**config.mk**
```make
export PLATFORM = asap7
export DESIGN_NAME = bram_stream_reader
export DESIGN_NICKNAME = d
export VERILOG_FILES = /design/src/rtl/bram_stream_reader_pkg.sv /design/src/rtl/bram_stream_reader_fifo.sv /design/src/rtl/bram_stream_reader.sv
export SDC_FILE = /design/constraint.sdc
export NUM_CORES = 1
export LEC_CHECK = 0
export BUFFER_PORTS_ARGS = -buffer_cell BUFx2_ASAP7_75t_R
export CORE_MARGIN = 1
export CORE_UTILIZATION = 42
export CORNER = BC
export DETAILED_ROUTE_END_ITERATION = 7
export GPL_ROUTABILITY_DRIVEN = 0
export PLACE_DENSITY = 0.67
export SYNTH_ARGS = -nofsm -noshare
export SYNTH_HDL_FRONTEND = slang
export SYNTH_SLANG_ARGS = --single-unit
```
**constraint.sdc**
```tcl
# times in ps, capacitances in fF
create_clock -name clock -period 495 [get_ports clock]
set_input_delay 24.75 -clock clock [delete_from_list [all_inputs] [get_ports clock]]
set_output_delay 24.75 -clock clock [all_outputs]
set_load 1 [all_outputs]
```
**src/rtl/bram_stream_reader_pkg.sv**
```systemverilog
// Shared types for the BRAM stream reader: FSM state encoding and read-buffer depth.
package bram_stream_reader_pkg;
    typedef enum logic [1:0] {IDLE, READ, DRAIN, DONE} state_t;
    localparam int FIFO_DEPTH = 2;
endpackage

```
**src/rtl/bram_stream_reader_fifo.sv**
```systemverilog
// Two-entry synchronous FIFO that holds BRAM words (data plus last flag) until the consumer accepts them.
module bram_stream_reader_fifo
    import bram_stream_reader_pkg::*;
#(
    parameter int WIDTH = 33
) (
    input  logic             clock,
    input  logic             reset,
    input  logic             push,
    input  logic [WIDTH-1:0] push_data,
    input  logic             pop,
    output logic [WIDTH-1:0] head_data,
    output logic [1:0]       count
);
    logic [FIFO_DEPTH-1:0][WIDTH-1:0] mem;
    logic                             wr_ptr;
    logic                             rd_ptr;

    always_ff @(posedge clock or posedge reset) begin
        if (reset) begin
            mem    <= '0;
            wr_ptr <= 1'b0;
            rd_ptr <= 1'b0;
            count  <= 2'd0;
        end else begin
            if (push) begin
                mem[wr_ptr] <= push_data;
                wr_ptr      <= ~wr_ptr;
            end
            if (pop)
                rd_ptr <= ~rd_ptr;
            case ({push, pop})
                2'b10:   count <= count + 2'd1;
                2'b01:   count <= count - 2'd1;
                default: count <= count;
            endcase
        end
    end

    assign head_data = mem[rd_ptr];
endmodule

```
**src/rtl/bram_stream_reader.sv**
```systemverilog
// Walks a BRAM address window and re-emits the words as a valid/ready stream with a last marker.
// Optional BRAM_STREAM_READER_REPEAT_EN streams the window repeat_count times per command.
module bram_stream_reader
    import bram_stream_reader_pkg::*;
#(
    parameter int RAM_WIDTH     = 32,
    parameter int RAM_ADDR_BITS = 9
) (
    input  logic                     clock,
    input  logic                     reset,
    input  logic                     start,
    input  logic [RAM_ADDR_BITS-1:0] base_address,
    input  logic [RAM_ADDR_BITS:0]   length,
`ifdef BRAM_STREAM_READER_REPEAT_EN
    input  logic [7:0]               repeat_count,
`endif
    output logic                     busy,
    output logic                     done,
    output logic                     ram_enable,
    output logic                     write_enable,
    output logic [RAM_ADDR_BITS-1:0] address,
    input  logic [RAM_WIDTH-1:0]     ram_data,
    output logic [RAM_WIDTH-1:0]     out_data,
    output logic                     out_valid,
    input  logic                     out_ready,
    output logic                     out_last
);
    localparam int CW = RAM_ADDR_BITS + 1;

    state_t                   state, state_nxt;
    logic [RAM_ADDR_BITS-1:0] base_q;
    logic [CW-1:0]            len_q;
    logic [CW-1:0]            issued_q;
    logic                     inflight_q;
    logic                     last_q;
    logic [1:0]               fifo_count;
    logic [RAM_WIDTH:0]       head;
    logic                     pop;
    logic                     issue;
    logic                     word_last;
    logic                     pass_last;

`ifdef BRAM_STREAM_READER_REPEAT_EN
    logic [7:0] reps_q;
    logic [7:0] pass_q;
    assign pass_last = (pass_q == reps_q - 8'd1);
`else
    assign pass_last = 1'b1;
`endif

    assign pop       = out_valid && out_ready;
    assign word_last = (issued_q == len_q - CW'(1));
    // Buffer space must cover everything already stored or still coming back from the BRAM.
    assign issue     = (state == READ) &&
                       ((3'(fifo_count) + 3'(inflight_q)) < (3'd2 + 3'(pop)));

    always_ff @(posedge clock or posedge reset) begin
        if (reset) state <= IDLE;
        else       state <= state_nxt;
    end

    always_comb begin
        state_nxt = state;
        case (state)
            IDLE:  if (start) state_nxt = (length == '0) ? DONE : READ;
            READ:  if (issue && word_last && pass_last) state_nxt = DRAIN;
            DRAIN: if (!inflight_q && (fifo_count == {1'b0, pop})) state_nxt = DONE;
            DONE:  state_nxt = IDLE;
            default: state_nxt = IDLE;
        endcase
    end

    always_ff @(posedge clock or posedge reset) begin
        if (reset) begin
            base_q     <= '0;
            len_q      <= '0;
            issued_q   <= '0;
            inflight_q <= 1'b0;
            last_q     <= 1'b0;
`ifdef BRAM_STREAM_READER_REPEAT_EN
            reps_q     <= 8'd0;
            pass_q     <= 8'd0;
`endif
        end else begin
            inflight_q <= issue;
            last_q     <= issue && word_last && pass_last;
            if (state == IDLE && start) begin
                base_q   <= base_address;
                len_q    <= length;
                issued_q <= '0;
`ifdef BRAM_STREAM_READER_REPEAT_EN
                reps_q   <= (repeat_count == 8'd0) ? 8'd1 : repeat_count;
                pass_q   <= 8'd0;
`endif
            end else if (issue) begin
                // Rewinding at the end of a pass also restarts the next pass at base.
                if (word_last) begin
                    issued_q <= '0;
`ifdef BRAM_STREAM_READER_REPEAT_EN
                    pass_q   <= pass_q + 8'd1;
`endif
                end else begin
                    issued_q <= issued_q + CW'(1);
                end
            end
        end
    end

    bram_stream_reader_fifo #(.WIDTH(RAM_WIDTH + 1)) u_fifo (
        .clock     (clock),
        .reset     (reset),
        .push      (inflight_q),
        .push_data ({last_q, ram_data}),
        .pop       (pop),
        .head_data (head),
        .count     (fifo_count)
    );

    assign busy         = (state != IDLE);
    assign done         = (state == DONE);
    assign ram_enable   = issue;
    assign write_enable = 1'b0;
    assign address      = base_q + issued_q[RAM_ADDR_BITS-1:0];
    assign out_valid    = (fifo_count != 2'd0);
    assign out_data     = head[RAM_WIDTH-1:0];
    assign out_last     = head[RAM_WIDTH];
endmodule

```
**asap7_excerpts/config.mk**
```make
# Excerpt of asap7/config.mk
# A value set with ?= is a default, which the design's own settings replace.
export DONT_USE_CELLS          = *x1p*_ASAP7* *xp*_ASAP7*
export DONT_USE_CELLS          += SDF* ICG*
export PLACE_DENSITY ?= 0.60
export MIN_ROUTING_LAYER       ?= M2
export MIN_CLK_ROUTING_LAYER   ?= M4
export MAX_ROUTING_LAYER       ?= M7
```
**asap7_excerpts/tech.lef**
```lef
# Excerpt of asap7/lef/asap7_tech_1x_201209.lef
LAYER M1
  TYPE ROUTING ;
  DIRECTION VERTICAL ;
  PITCH 0.036 ;
  WIDTH 0.018 ;
END M1
LAYER M2
  TYPE ROUTING ;
  DIRECTION HORIZONTAL ;
  WIDTH 0.018 ;
  PITCH 0.045 0.036 ;
END M2
LAYER M3
  TYPE ROUTING ;
  DIRECTION VERTICAL ;
  PITCH 0.036 ;
  WIDTH 0.018 ;
END M3
LAYER M4
  TYPE ROUTING ;
  DIRECTION HORIZONTAL ;
  PITCH 0.048 ;
  WIDTH 0.024 ;
END M4
LAYER M5
  TYPE ROUTING ;
  DIRECTION VERTICAL ;
  PITCH 0.048 ;
  WIDTH 0.024 ;
END M5
LAYER M6
  TYPE ROUTING ;
  DIRECTION HORIZONTAL ;
  PITCH 0.064 ;
  WIDTH 0.032 ;
END M6
LAYER M7
  TYPE ROUTING ;
  DIRECTION VERTICAL ;
  PITCH 0.064 ;
  WIDTH 0.032 ;
  TYPE ROUTING ;
  DIRECTION VERTICAL ;
END M7
# Excerpt of asap7/lef/asap7sc7p5t_28_R_1x_220121a.lef
SITE asap7sc7p5t
  CLASS CORE ;
  SIZE 0.054 BY 0.270 ;
END asap7sc7p5t
```
**asap7_excerpts/setRC.tcl**
```tcl
# Excerpt of asap7/setRC.tcl
# kohm/um and fF/um, for estimates until the routed wires are extracted.
set_layer_rc -layer M2 -resistance 4.62311E-02 -capacitance 1.84542E-01
set_layer_rc -layer M3 -resistance 3.63251E-02 -capacitance 1.53955E-01
set_layer_rc -layer M4 -resistance 2.03083E-02 -capacitance 1.89434E-01
set_layer_rc -layer M5 -resistance 1.93005E-02 -capacitance 1.71593E-01
set_layer_rc -layer M6 -resistance 1.18619E-02 -capacitance 1.76146E-01
set_layer_rc -layer M7 -resistance 1.25311E-02 -capacitance 1.47030E-01
set_wire_rc -signal -resistance 3.23151E-02 -capacitance 1.73323E-01
set_wire_rc -clock -resistance 5.13971E-02 -capacitance 1.44549E-01
```
**asap7_excerpts/cells.lib**
```liberty
/* Excerpt of the cell library that the flow read, with its values unchanged. Cells: for some kinds
   of gate, the type with the most total area after synthesis of the first run. Some cells of the
   worst setup path after synthesis of the first run are included. Delay tables are given for some
   arcs of that path, cut to the rows and columns near its slews and loads. Where several tables fit
   an arc's edges, the slowest sets its delay; tables that set no delay on this path are left out.
   Further tables are examples, with their first few index points only. Units and nominal
   conditions, the same in each file, are given once. Everything else is left out. */
/* asap7/lib/NLDM/asap7sc7p5t_INVBUF_RVT_FF_nldm_220122.lib.gz */
library (asap7sc7p5t_INVBUF_RVT_FF_nldm_211120) {
  delay_model : table_lookup;
  capacitive_load_unit (1,ff);
  leakage_power_unit : "1pW";
  time_unit : "1ps";
  voltage_unit : "1V";
  input_threshold_pct_fall : 50;
  input_threshold_pct_rise : 50;
  nom_temperature : 0;
  nom_voltage : 0.77;
  output_threshold_pct_fall : 50;
  output_threshold_pct_rise : 50;
  slew_lower_threshold_pct_fall : 10;
  slew_lower_threshold_pct_rise : 10;
  slew_upper_threshold_pct_fall : 90;
  slew_upper_threshold_pct_rise : 90;
  operating_conditions (PVT_0P77V_0C) {
    process : 1;
    temperature : 0;
    voltage : 0.77;
  }
  lu_table_template (delay_template_7x7_x1) {
    variable_1 : input_net_transition;
    variable_2 : total_output_net_capacitance;
  }
  cell (INVx1_ASAP7_75t_R) {
    area : 0.04374;
    leakage_power () {
      value : 32.6162;
    }
    pin (Y) {
      direction : output;
      function : "!A";
      max_capacitance : 46.08;
      timing () {
        related_pin : "A";
        timing_sense : negative_unate;
        timing_type : combinational;
        cell_rise (delay_template_7x7_x1) {
          index_1 ("5, 10, 20, 40");
          index_2 ("1.44, 2.88, 5.76");
          values ( \
            "7.10554, 10.9386, 18.4988", \
            "8.77241, 12.5882, 20.1878", \
            "11.5546, 16.0743, 23.6779", \
            "15.3862, 21.4407, 30.6086" \
          );
        }
      }
    }
    pin (A) {
      direction : input;
      capacitance : 0.683716;
    }
  }
}
/* asap7/lib/NLDM/asap7sc7p5t_OA_RVT_FF_nldm_211120.lib.gz */
library (asap7sc7p5t_OA_RVT_FF_nldm_211120) {
  power_lut_template (power_template_7x7_x1) {
    variable_1 : input_transition_time;
    variable_2 : total_output_net_capacitance;
  }
  cell (OA21x2_ASAP7_75t_R) {
    area : 0.10206;
    leakage_power () {
      value : 118.393;
    }
    pin (Y) {
      direction : output;
      function : "(A1 * B) + (A2 * B)";
      max_capacitance : 92.16;
      internal_power () {
        related_pin : "B";
        when : "(!A1 * A2)";
        rise_power (power_template_7x7_x1) {
          index_1 ("5, 10, 20");
          index_2 ("1.44, 2.88");
          values ( \
            "0.2211, 0.231332", \
            "0.215092, 0.224645", \
            "0.210249, 0.217085" \
          );
        }
      }
    }
    pin (A1) {
      direction : input;
      capacitance : 0.618357;
    }
    pin (A2) {
      direction : input;
      capacitance : 0.64849;
    }
    pin (B) {
      direction : input;
      capacitance : 0.636321;
    }
  }
}
/* asap7/lib/NLDM/asap7sc7p5t_SIMPLE_RVT_FF_nldm_211120.lib.gz */
library (asap7sc7p5t_SIMPLE_RVT_FF_nldm_250407) {
  lu_table_template (delay_template_7x7) {
    variable_1 : input_net_transition;
    variable_2 : total_output_net_capacitance;
  }
  cell (FAx1_ASAP7_75t_R) {
    area : 0.20412;
    pin (CON) {
      direction : output;
      function : "(!A * !B) + (!A * !CI) + (!B * !CI)";
      max_capacitance : 46.08;
      timing () {
        related_pin : "CI";
        timing_sense : negative_unate;
        timing_type : combinational;
        when : "(A * !B)";
        cell_fall (delay_template_7x7) {
          index_1 ("5, 10, 20");
          index_2 ("0.72, 1.44, 2.88");
          values ( \
            "10.9892, 14.0294, 19.9788", \
            "12.4386, 15.5025, 21.48", \
            "15.3452, 18.5059, 24.4997" \
          );
        }
      }
    }
    pin (SN) {
      direction : output;
      function : "(A * B * !CI) + (A * !B * CI) + (!A * B * CI) + (!A * !B * !CI)";
      max_capacitance : 46.08;
    }
    pin (A) {
      direction : input;
      capacitance : 2.04328;
    }
    pin (B) {
      direction : input;
      capacitance : 2.24198;
    }
    pin (CI) {
      direction : input;
      capacitance : 1.65129;
    }
  }
  cell (MAJx2_ASAP7_75t_R) {
    area : 0.13122;
    pin (Y) {
      direction : output;
      function : "(A * B) + (A * C) + (B * C)";
      max_capacitance : 92.16;
      timing () {
        related_pin : "C";
        timing_sense : positive_unate;
        timing_type : combinational;
        when : "(!A * B)";
        cell_fall (delay_template_7x7) {
          index_1 ("5, 10, 20, 40");
          index_2 ("1.44, 2.88, 5.76");
          values ( \
            "19.4787, 22.0238, 26.22", \
            "20.8327, 23.3755, 27.5774", \
            "23.2751, 25.8125, 30.0167", \
            "27.2151, 29.8201, 34.1" \
          );
        }
      }
    }
    pin (A) {
      direction : input;
      capacitance : 0.660089;
    }
    pin (B) {
      direction : input;
      capacitance : 1.2507;
    }
    pin (C) {
      direction : input;
      capacitance : 1.07706;
    }
  }
  cell (NAND2x1_ASAP7_75t_R) {
    area : 0.08748;
    cell_leakage_power : 73.0228;
    leakage_power () {
      value : 73.0228;
    }
    pin (Y) {
      direction : output;
      function : "(!A) + (!B)";
      max_capacitance : 46.08;
    }
    pin (A) {
      direction : input;
      capacitance : 1.07898;
    }
    pin (B) {
      direction : input;
      capacitance : 1.08055;
    }
  }
  cell (XNOR2x2_ASAP7_75t_R) {
    area : 0.16038;
    cell_leakage_power : 154.365;
    leakage_power () {
      value : 154.365;
    }
    pin (Y) {
      direction : output;
      function : "(A * B) + (!A * !B)";
      max_capacitance : 92.16;
      timing () {
        related_pin : "B";
        timing_sense : non_unate;
        timing_type : combinational;
        cell_rise (delay_template_7x7) {
          index_1 ("5, 10");
          index_2 ("1.44, 2.88");
          values ( \
            "20.2804, 22.5535", \
            "21.748, 24.0141" \
          );
        }
      }
    }
    pin (A) {
      direction : input;
      capacitance : 1.08224;
    }
    pin (B) {
      direction : input;
      capacitance : 1.01434;
    }
  }
}
/* asap7/lib/NLDM/asap7sc7p5t_SEQ_RVT_FF_nldm_220123.lib */
library (asap7sc7p5t_SEQ_RVT_FF_nldm_220123) {
  lu_table_template (delay_template_7x7) {
    variable_1 : input_net_transition;
    variable_2 : total_output_net_capacitance;
  }
  power_lut_template (passive_power_template_7x1) {
    variable_1 : input_transition_time;
  }
  cell (DFFASRHQNx1_ASAP7_75t_R) {
    area : 0.37908;
    leakage_power () {
      value : 190.671;
    }
    pin (QN) {
      direction : output;
      function : "IQN";
      max_capacitance : 46.08;
      timing () {
        related_pin : "CLK";
        timing_sense : non_unate;
        timing_type : rising_edge;
        cell_fall (delay_template_7x7) {
          index_1 ("5, 10, 20");
          index_2 ("2.88, 5.76, 11.52");
          values ( \
            "46.7566, 56.3899, 71.9257", \
            "48.2945, 57.9249, 73.4601", \
            "51.0991, 60.73, 76.2625" \
          );
        }
      }
    }
    pin (CLK) {
      direction : input;
      capacitance : 0.503152;
      internal_power () {
        when : "(!D * !RESETN * !SETN * !QN)";
        rise_power (passive_power_template_7x1) {
          index_1 ("5, 10, 20");
          values ( \
            "0.3345, 0.32966, 0.324972" \
          );
        }
      }
    }
    pin (D) {
      direction : input;
      capacitance : 0.623429;
    }
    pin (RESETN) {
      direction : input;
      capacitance : 0.802909;
    }
    pin (SETN) {
      direction : input;
      capacitance : 1.16446;
    }
    ff (IQN,IQNN) {
      clear : "!SETN";
      clocked_on : "CLK";
      next_state : "!D";
      preset : "!RESETN";
    }
  }
}
```
## Word level (Yosys, flattened, before mapping)

Cells that the tools add are included.

| word-level totals | value |
|---|---|
| output and inout port bits | 47 |
| input bits | 55 |
| register bits | 103 |
| word-level logic and storage cells | 62 |

| cells by class | value |
|---|---|
| multiplexer cells | 14 |
| reduce and logical (&&, ||, !) cells | 14 |
| magnitude comparators | 4 |
| add/subtract/negate cells | 7 |
| bitwise gates (word level) | 2 |
| equal/unequal tests | 10 |

Operators by type and width:

| kind | count |
|---|---|
| $mux W33 | 3 |
| $bwmux W66 | 1 |
| $demux W33 S1 | 1 |
| $mux W10 | 3 |
| $add A10 B1 Y10 const B | 1 |
| $eq A10 B10 Y1 | 1 |
| $logic_not A10 Y1 | 1 |
| $sub A10 B1 Y10 const B | 1 |
| $add A9 B9 Y9 | 1 |
| $mux W2 | 4 |
| $pmux W2 S4 | 1 |
| $reduce_bool A2 Y1 | 4 |
| $eq A2 B2 Y1 const B | 3 |
| $logic_and A1 B1 Y1 | 6 |
| $eq A2 B1 Y1 const B | 2 |
| $lt A1 B2 Y1 const B | 2 |
| $ne A2 B2 Y1 const B | 2 |
| $pmux W2 S2 | 1 |
| $add A2 B1 Y3 | 1 |
| $add A2 B1 Y3 const A | 1 |
| $lt A3 B3 Y1 | 1 |
| $reduce_and A3 Y1 | 1 |
| $add A2 B1 Y2 const B | 1 |
| $eq A2 B1 Y1 | 1 |
| 6 further kinds | 7 |

## Logic depth before layout (Yosys ltp)

Gate-level depths: netlist of the first run.

| logic depth | value |
|---|---|
| word-level depth | 8 |
| mapped depth | 10 |
| mapped depth without buffers | 9 |

## By module

Synthesis of the first run repeated with hierarchy kept, for this count alone.

| unflattened totals | value |
|---|---|
| cell total of the unflattened synthesis | 577 |
| area total of the unflattened synthesis | 84.389 sq um |

Modules (own cells, without submodules):

| module | sequential area each (sq um) | area each (sq um) | instances | cells each |
|---|---|---|---|---|
| bram_stream_reader_fifo | 26.536 | 50.870 | 1 | 344 |
| bram_stream_reader | 12.510 | 33.519 | 1 | 233 |

## Worst setup path before layout of the first run

OpenSTA, ideal clock, no wires.

| path | value |
|---|---|
| kind | reg2out |
| start | reg issued_q[1] |
| end | out address[7] |
| arrival | 236.8 ps |
| data required time | 470.2 ps |
| cell stages (with the launch flop) | 10 |
| path buffers | 0 |
| path slack | 233.4 ps |
| path through | DFFASRHQNx1 -> INVx1 -> FAx1 -> MAJx2 -> MAJx2 -> INVx1 -> FAx1 -> MAJx2 -> MAJx2 -> XNOR2x2 |

| on the way | value |
|---|---|
| word-level cells in the longest chain between the ends | 1 |

RTL lines:

| what | RTL line | source |
|---|---|---|
| start: declaration | bram_stream_reader.sv:33 | `logic [CW-1:0] issued_q;` |
| start signal: assignment | bram_stream_reader.sv:103 | `issued_q <= issued_q + CW'(1);` |
| $add A9 B9 Y9 | bram_stream_reader.sv:123 | `assign address = base_q + issued_q[RAM_ADDR_BITS-1:0];` |
| end: declaration | bram_stream_reader.sv:21 | `output logic [RAM_ADDR_BITS-1:0] address,` |

Every way passes these cells.

## Worst setup path after layout of the first run

| path | value |
|---|---|
| start | reg issued_q[0] |
| end | out address[7] |

Same word-level chain as after synthesis.

## Use of the excerpt's cells after synthesis of the first run

Instances and area:

| cell type | count | total area (sq um) |
|---|---|---|
| DFFASRHQNx1 | 103 | 39.045 |
| OA21x2 | 127 | 12.962 |
| NAND2x1 | 131 | 11.460 |
| XNOR2x2 | 17 | 2.726 |
| INVx1 | 54 | 2.362 |
| MAJx2 | 6 | 0.787 |
| FAx1 | 3 | 0.612 |
| other types (29) | 130 | 13.122 |
| total | 571 | 83.077 |

## Cell delays on the worst setup path before layout of the first run

OpenSTA, ideal clock, no wires.

| launch | value |
|---|---|
| kind | reg2out |
| launch clock arrival | 0.0 ps |

Arc by arc:

| cell type | timing arc | edge in and out | input transition (ps) | load (fF) | arc delay (ps) |
|---|---|---|---|---|---|
| DFFASRHQNx1 | CLK->QN | rise->fall | 0.0 | 4.56 | 50.8 |
| INVx1 | A->Y | fall->rise | 34.8 | 2.85 | 19.9 |
| FAx1 | B->CON | rise->fall | 25.0 | 2.73 | 26.4 |
| MAJx2 | C->Y | fall->fall | 36.7 | 2.07 | 27.7 |
| MAJx2 | C->Y | fall->fall | 11.5 | 0.68 | 19.9 |
| INVx1 | A->Y | fall->rise | 7.2 | 1.65 | 8.4 |
| FAx1 | CI->CON | rise->fall | 12.0 | 2.15 | 19.0 |
| MAJx2 | C->Y | fall->fall | 31.1 | 1.08 | 24.8 |
| MAJx2 | C->Y | fall->fall | 8.3 | 0.92 | 19.5 |
| XNOR2x2 | B->Y | fall->rise | 7.9 | 1.00 | 20.4 |

| end of the path | value |
|---|---|
| arrival | 236.8 ps |
| data required time | 470.2 ps |
| path slack | 233.4 ps |

==> results of run 1 <==
-- per-layer routing --
| metal | vias up | track usage, % | wire (um) |
|---|---|---|---|
| M6 | 0 | 0 | 0 |
| M7 | - | 0 | 0 |
| M5 | 0 | 2.47 | 55 |
| M4 | 55 | 2.17 | 127 |
| M3 | 298 | 16.7 | 829 |
| M2 | 3251 | 16.9 | 604 |
| M1 | 2293 | - | - |
-- cells by family (layout without fill, tap and decap cells) --
group | after synthesis | after routing | synth area share [%]
AOI/OAI and AO/OA | 148 | 148 | 18.5
other | 2 | 104 | 0.105
buffers and inverters | 92 | 273 | 6.44
DFF | 103 | 103 | 47.0
and+or+nand+nor | 188 | 188 | 20.6
xor gates and xnor gates | 29 | 29 | 5.67
adders and majority gates | 9 | 9 | 1.68
-- per-stage QoR --
| step | std cells | cell area [um2] | util, % |
|---|---|---|---|
| finish | 956 | 104 | 54.0 |
| global route | 956 | 104 | 54.0 |
| CTS | 956 | 104 | 54.0 |
| detailed placement | 841 | 95.2 | 49.4 |
| global placement | 841 | 95.2 | 49.4 |
| floorplan | 673 | 87.5 | - |
-- power groups by stage --
stage	logic, mW	registers (mW)	clock network (mW)
after floorplan	0.822	0.642	0
after global placement	0.977	0.668	0
after detailed placement	0.986	0.671	0
after CTS	1.01	0.661	0.166
after global routing	1.05	0.671	0.173
final	1.00	0.660	0.163
-- placed cells by master, fill, tap and decap left out, types with 2 or more instances in the layout --
cell / Yosys / final
OA21x2: 127 / 127
OR3x1: 9 / 9
AOI21x1: 3 / 3
INVx2: 2 / 3
AND2x2: 5 / 5
AND4x2: 6 / 6
MAJx2: 6 / 6
OR2x2: 6 / 6
BUFx2: 31 / 202
XOR2x2: 8 / 8
BUFx3: 2 / 2
BUFx4: 0 / 9
INVx3: 0 / 2
AND3x2: 2 / 2
OR5x1: 2 / 2
AO21x1: 7 / 7
OR4x1: 7 / 7
OAI21x1: 4 / 4
INVx1: 54 / 53
AO32x1: 3 / 3
XNOR2x1: 4 / 4
AND3x1: 8 / 8
NOR2x1: 6 / 6
TIEHIx1: 1 / 103
XNOR2x2: 17 / 17
DFFASRHQNx1: 103 / 103
NAND2x1: 131 / 130
FAx1: 3 / 3
AND4x1: 3 / 3
-- state kept, by name, indices dropped and copies added (netlist names) --
| signal | flops |
|---|---|
| base_q | 9 |
| inflight_q | 1 |
| issued_q | 10 |
| last_q | 1 |
| len_q | 10 |
| state | 2 |
| u_fifo.count | 2 |
| u_fifo.mem | 66 |
| u_fifo.rd_ptr | 1 |
| u_fifo.wr_ptr | 1 |
-- final cells by class --
cell class / instances / area share [%]
Tap cell: 102 / 2.86
Sequential cell: 103 / 37.6
Clock buffer: 12 / 1.19
Multi-Input combinational cell: 374 / 37.2
Clock inverter: 3 / 0.224
Timing Repair Buffer: 202 / 14.2
Inverter: 56 / 2.40
Tie cell: 104 / 4.38
-- tightest hold or removal path, cell delays in order --
cell,delay [ps]
BUFx2,11
BUFx2,14
OA21x2,16
-- worst min-delay path by stage --
stage                     depth (start not counted)            start        endpoint
after floorplan                                   1        length[0]        len_q[0]
after global placement                            2  base_address[6]       base_q[6]
after detailed placement                          2  base_address[6]       base_q[6]
after CTS                                         3     ram_data[27]  u_fifo.mem[27]
after global routing                              3     ram_data[27]  u_fifo.mem[27]
final                                             3     ram_data[27]  u_fifo.mem[27]
==> results.toml, run 1 <==
[critical_path]
crit_chain = "NOR2x1 -> FAx1 -> MAJx2 -> MAJx2 -> INVx1 -> FAx1 -> MAJx2 -> MAJx2 -> XNOR2x2 -> BUFx2"
cp-endpoint = "address[7]"
timing.rr.end = "issued_q[8]"
cp_max_fo = 8
critPathCaptureType = "primary output"
arrival_ps = 324
start_kind = "flop"
crit_slowest_cell = "DFFASRHQNx1"
path_common_cell = "MAJx2"
max_stage_delay_ps = 66
crit_buf_inv = 2
r2r_setup_slack_ps = 210
path_depth = 10
r2r_cells = 6
crit_family = "adder cells"
r2r-start = "state[1]"
critPathKind = "reg -> out"
cp-startpoint = "issued_q[0]"
cp.required_ps = 470

[floorplanning]
ios = 102
fp.dieArea_um2 = 258
die_w_um = 16.1
row_count = 51
core_area_um2 = 193
fp.dieH_um = 16.1
start_util_pct = 43.1

[route]
via_count = 5897
routed_wl_um = 1620
wl_per_cell_um = 1.69
via_per_inst = 6.17
detail_route.iter0.violations = 154
drc = 0
drtPass1Iterations = 4
antenna_left = 0

[clocking]
tritoncts = "done"
post-cts-setup-buffers = 0
cts_buffer_depth = 2
numCtsBuffers = 9
htreeDepth = 3
ctsResizeCount = 0
cts_sinks = 103
cts_hold_buf = 100
cts_root_buf = "BUFx4"
clk_pin_slew_ps = 21
clk_latency_ps = 50

[logic_synthesis]
netlist_area_um2 = 83.1
synth_top_area_share_pct = 47.0
synth_cell_types = 36
netlist.top_cell.by_area = "DFFASRHQNx1"
syn_area_per_cell_um2 = 0.145
syn_inst = 571
synth_commonest_cells = "NAND2x1, OA21x2, DFFASRHQNx1, INVx1, BUFx2"
ys_async_sr_fraction_pct = 100
seq_area_frac_synth_pct = 47.0
yosys_most_used_dff = "DFFASRHQNx1"
yosysMostFrequentCell = "NAND2x1"
ys_ff_latch = 103
ys_top_cells_by_area = "DFFASRHQNx1, OA21x2, NAND2x1"
ys_warn_count = 1

[grt]
track_usage_pct = 7.85
grt_max_degree = 67
overflow = 0
grt_pass1_wl_um = 2730
grt_pass1_vias = 5933

[timing]
final.setup.tns_ps = 0
slew_headroom_pct = 22.3
drv_slew = 0
fin_crit_ps = 349
holdWs_ps = 2.98
hold_viol = 0
max_freq_ghz = 2.87
rsz0062_at_grt = "false"
setup_violations = 0
setup_slack_ps = 146
clock_skew_ps = 3.35
min_period_over_period_pct = 70.5
worst_pin_slew_ps = 249

[pwr]
swShare_pct = 36.4
internal_power_mw = 1.16
p_clk_share_pct = 8.9
peakVddDrop_mv = 3.64
power.share.combinational_pct = 54.9
switchingPower_mw = 0.665
power_frac_seq_pct = 36.2
finalPower_mw = 1.83
p_leak_nw = 53.1
pwr_density_cell_mw_per_mm2 = 17600

[finish]
n_fill_cell = 1014
drive_above_1_share_pct = 47.2
area_delta_synth_final_pct = 25.1
multi_input_area_um2 = 38.7
seq_area_um2 = 39.0
layout.nets = 908
diodes = 0

[run]
drv_cap = 0

[placed_design]
portBuffers = 100
dpl.hpwl_um = 1090
place_ws_ps = 205

[worst_hold_path]
min_path_type = "in -> reg"

[outcome]
status = "completed"
Note: power is estimated with default switching activity, not from simulation.
==> inputs of run 2 (changes only) <==
Clock period 495 ps to 360 ps, I/O delays scaled along.
==> run 2 against run 1 <==
  * Non-clock buffer count increased by 11
  * Via count increased by 0.98%
  * Clock skew decreased by 0.17 ps
  * Clock power increased by 58%
==> results.toml, run 2 (synthesis results as in run 1) <==
[route]
via_count = 5955
wl_per_cell_um = 1.70
antenna_left = 0
routed_wl_um = 1650
detail_route.iter0.violations = 97
via_per_inst = 6.16
drc = 0
drtPass1Iterations = 4

[critical_path]
crit_family = "adder cells"
r2r_cells = 6
timing.rr.end = "issued_q[1]"
cp_max_fo = 8
r2r-start = "len_q[0]"
cp-startpoint = "issued_q[0]"
r2r_setup_slack_ps = 109
crit_buf_inv = 2
crit_chain = "NOR2x1 -> FAx1 -> MAJx2 -> MAJx2 -> INVx1 -> FAx1 -> MAJx2 -> MAJx2 -> XNOR2x2 -> BUFx2"
critPathCaptureType = "primary output"
critPathKind = "reg -> out"
cp.required_ps = 342
start_kind = "flop"
crit_slowest_cell = "DFFASRHQNx1"
path_depth = 10
arrival_ps = 322
cp-endpoint = "address[7]"
max_stage_delay_ps = 65
path_common_cell = "MAJx2"

[finish]
diodes = 0
reg_top3 = "u_fifo.mem x66, issued_q x10, len_q x10"
regMostFlops = "u_fifo.mem"
layout.nets = 919
final_common_cell = "BUFx2"
n_fill_cell = 990
drive_above_1_share_pct = 47.9
largest_reg_flops = 66
layout_common_cells = "BUFx2, NAND2x1, OA21x2"
area_delta_synth_final_pct = 26.8
stdcell_area_um2 = 105

[floorplanning]
start_util_pct = 43.1
ios = 102
die_w_um = 16.1
fp.dieArea_um2 = 258
row_count = 51
core_area_um2 = 193
fp.dieH_um = 16.1

[clocking]
cts_buffer_depth = 2
htreeDepth = 3
tritoncts = "done"
clk_latency_ps = 49
numCtsBuffers = 9
post-cts-setup-buffers = 0
cts_root_buf = "BUFx4"
clk_pin_slew_ps = 21
cts_sinks = 103

[grt]
overflow = 0
grt_pass1_vias = 5950
grt_pass1_wl_um = 2750
grt_max_degree = 104
track_usage_pct = 7.87

[pwr]
peakVddDrop_mv = 5.63
p_leak_nw = 54.5
pwr_density_cell_mw_per_mm2 = 24200

[outcome]
status = "completed"

[timing]
hold_viol = 0
rsz0062_at_grt = "false"
setup_violations = 0
slew_headroom_pct = 25.3
fin_crit_ps = 340
final.setup.tns_ps = 0
min_period_over_period_pct = 94.5
max_freq_ghz = 2.94
drv_slew = 0
clock_skew_ps = 3.18
worst_pin_slew_ps = 239

[placed_design]
dpl.hpwl_um = 1140
portBuffers = 100
placed_area_um2 = 95.8

[run]
drv_cap = 0

[worst_hold_path]
min_path_type = "in -> async"
run 2: changes by cell type in the layout (fill, tap and decap cells not counted):
cell,before,now
BUFx2,202,206
BUFx6f,0,3
BUFx3,2,4
BUFx8,1,3
BUFx12,0,1
INVx4,1,0
run 2: power by group:
part	internal (mW)	switching, mW
clock network	0.119	0.138
registers	0.708	0.210
logic	0.798	0.574
run 2: worst min path at each step:
| stage | start | to | slack (ps) | cells past startpoint |
|---|---|---|---|---|
| after floorplan | length[0] | len_q[0] | 23 | 1 |
| after detailed placement | base_address[3] | base_q[3] | 35 | 2 |
| after CTS | base_address[6] | base_q[6] | 3 | 4 |
| final | reset | base_q[7] | 2 | 5 |
| after global placement | base_address[6] | base_q[6] | 34 | 2 |
| after global routing | base_address[6] | base_q[6] | 2 | 4 |
run 2: layout make-up:
type                            count  area, um2  share of cell area [%]
Multi-Input combinational cell    374       38.7                    36.7
Inverter                           56       2.49                    2.37
Clock buffer                       13       1.68                    1.59
Tie cell                          104       4.55                    4.32
Timing Repair Buffer              213       15.8                    15.0
Sequential cell                   103       39.0                    37.1
Tap cell                          102       2.97                    2.82
Clock inverter                      2      0.146                   0.138
run 2: repair_timing:
item,4_1_cts,5_1_grt
hold buffers,105,1
resized for setup,0,0
endpoints found under the hold margin,104,2
run 2: metrics by stage:
step	total power [mW]	worst slack (ps)	util (%)	hold slack [ps]	cells
after global routing	2.64	10.2	54.7	1.76	967
after global placement	2.26	78.0	49.7	34.5	846
after detailed placement	2.28	76.3	49.7	34.8	846
after CTS	2.56	18.9	54.7	2.86	966
after floorplan	2.01	105	-	22.9	673
final	2.55	19.9	54.7	1.92	967
run 2: tightest hold or removal path, cell delays in order:
cell and delay, ps:
BUFx2 11, BUFx2 12, BUFx2 13, INVx2 5
BUFx6f 22
run 2: per-layer routing:
metal	wire, um	vias up	share of wire (%)	global-route usage [%]
M4	127	53	7.7	1.99
M2	622	3297	38	17.3
M5	54	0	3.3	2.44
M3	841	291	51	16.6
M6	0	0	0	0
M1	-	2314	-	-
M7	0	-	0	0
==> inputs of run 3 (changes only) <==
Clock period 360 ps to 335 ps, I/O delays scaled along.
==> run 3 against run 2 <==
  * Via count increased by 0.60%
  * Routed wire length fell by 0.49%
  * Die area unchanged
  * Sequential share of layout area fell by 0.27 points
  * Clock-buffer cell count is 1 lower
  * Worst setup slack worse by 3.8 ps
  * Hold slack worse by 0.12 ps
  * Non-clock buffer count up 7
  * Sequential cell count unchanged
  * Total power grew 7.9%
  * Largest power group unchanged
  * Highest routed layer unchanged
==> results.toml, run 3 (synthesis results as in run 1) <==
[clocking]
tritoncts = "done"
numCtsBuffers = 9
clk_latency_ps = 50
clk_pin_slew_ps = 22
htreeDepth = 3
cts_buffer_depth = 2
cts_sinks = 103
cts_root_buf = "BUFx4"

[finish]
reg_top3 = "u_fifo.mem x66, issued_q x10, len_q x10"
final_common_cell = "BUFx2"
layout_common_cells = "BUFx2, NAND2x1, OA21x2"
diodes = 0
drive_above_1_share_pct = 48.3
largest_reg_flops = 66
layout.nets = 926
area_delta_synth_final_pct = 27.7
n_fill_cell = 1032
regMostFlops = "u_fifo.mem"

[critical_path]
cp.required_ps = 318
critPathCaptureType = "primary output"
critPathKind = "reg -> out"
start_kind = "flop"
cp_max_fo = 3
arrival_ps = 302

[placed_design]
portBuffers = 100
place_ws_ps = 57.9
dpl.hpwl_um = 1130

[pwr]
p_leak_nw = 54.9
finalPower_mw = 2.75
pwr_density_cell_mw_per_mm2 = 25900
peakVddDrop_mv = 5.61

[route]
m2_length_um = 599
m4_length_um = 147
via_count = 5991
wl_m3_um = 828
routed_wl_um = 1640
drc = 0
detail_route.iter0.violations = 107
drtPass1Iterations = 2
antenna_left = 0
wl_per_cell_um = 1.68
via_per_inst = 6.15

[floorplanning]
die_w_um = 16.1
fp.dieH_um = 16.1
start_util_pct = 43.1
row_count = 51
ios = 102
core_area_um2 = 193
fp.dieArea_um2 = 258

[grt]
gr-usage-m4_pct = 2.06
overflow = 0
grt_max_degree = 54
grt.m2_usage_pct = 17.3
grt.busiest_layer = "M2"
grt_pass1_vias = 6013
grt_pass1_wl_um = 2760
track_usage_pct = 7.98
grtUsagem3_pct = 16.8

[timing]
hold_viol = 0
min_period_over_period_pct = 95.2
setup_violations = 0
clock_skew_ps = 3.55
drv_slew = 0
fin_crit_ps = 319
setup_slack_ps = 16.1
worst_pin_slew_ps = 122
rsz0062_at_grt = "false"
final.setup.tns_ps = 0
slew_headroom_pct = 61.7
max_freq_ghz = 3.14

[run]
drv_cap = 0

[worst_hold_path]
min_path_type = "in -> reg"

[outcome]
status = "completed"
==> run 3: power by group <==
part / switching (mW) / internal, mW
Sequential: 0.214 / 0.759
Combinational: 0.627 / 0.864
Clock: 0.157 / 0.125
==> run 3: timing repair <==
| action | in CTS | in global routing |
|---|---|---|
| endpoints found under the hold margin | 103 | 1 |
| setup endpoints to repair | 1 | 0 |
| setup buffers | 1 | 0 |
| resized for setup | 0 | 0 |
| hold buffers | 108 | 1 |
==> run 3: metrics by stage <==
step | instances | hold slack, ps | utilization (%) | cell area [um2]
2_1_floorplan | 673 | 21.6 | - | 87.5
3_3_place_gp | 849 | 29.9 | 49.9 | 96.1
3_5_place_dp | 849 | 30.3 | 49.9 | 96.1
4_1_cts | 973 | 0.130 | 55.1 | 106
5_1_grt | 974 | 0.126 | 55.1 | 106
6_report | 974 | 1.80 | 55.1 | 106
==> run 3: layout make-up <==
cell class | instances | area [um2] | share of cell area [%]
tap | 102 | 2.97 | 2.80
timing repair buffer | 220 | 16.4 | 15.4
multi-input combinational | 374 | 38.7 | 36.4
inverter | 56 | 2.49 | 2.35
clock buffer | 12 | 1.56 | 1.47
clock inverter | 3 | 0.481 | 0.453
tie | 104 | 4.55 | 4.29
sequential | 103 | 39.0 | 36.8
==> run 3: critical path, cell delays in order (launching register included) <==
cell and delay (ps):
DFFASRHQNx1 53, NOR2x1 14, FAx1 28, MAJx2 26, MAJx2 18, INVx1 8
FAx1 25, MAJx2 23, MAJx2 18, XNOR2x2 25, BUFx2 14
==> run 3: path summary, 6_finish.rpt <==
path                                  from              to  slack [ps]  depth (start not counted)
min in group asynchronous            reset   u_fifo.mem[3]          13                          5
max                              base_q[0]      address[7]          16                         10
max in group asynchronous            reset  u_fifo.mem[58]         252                          6
min reg2reg                         last_q  u_fifo.mem[32]          46                          2
max reg2reg                       len_q[0]          last_q          83                          6
min                        base_address[8]       base_q[8]           2                          4
==> run 3: layer usage <==
layer  part of all wire [%]  up-vias
M6                        0        0
M7                        0        -
M1                        -     2328
M2                       37     3305
M3                       51      293
M4                      9.0       65
M5                      3.8        0
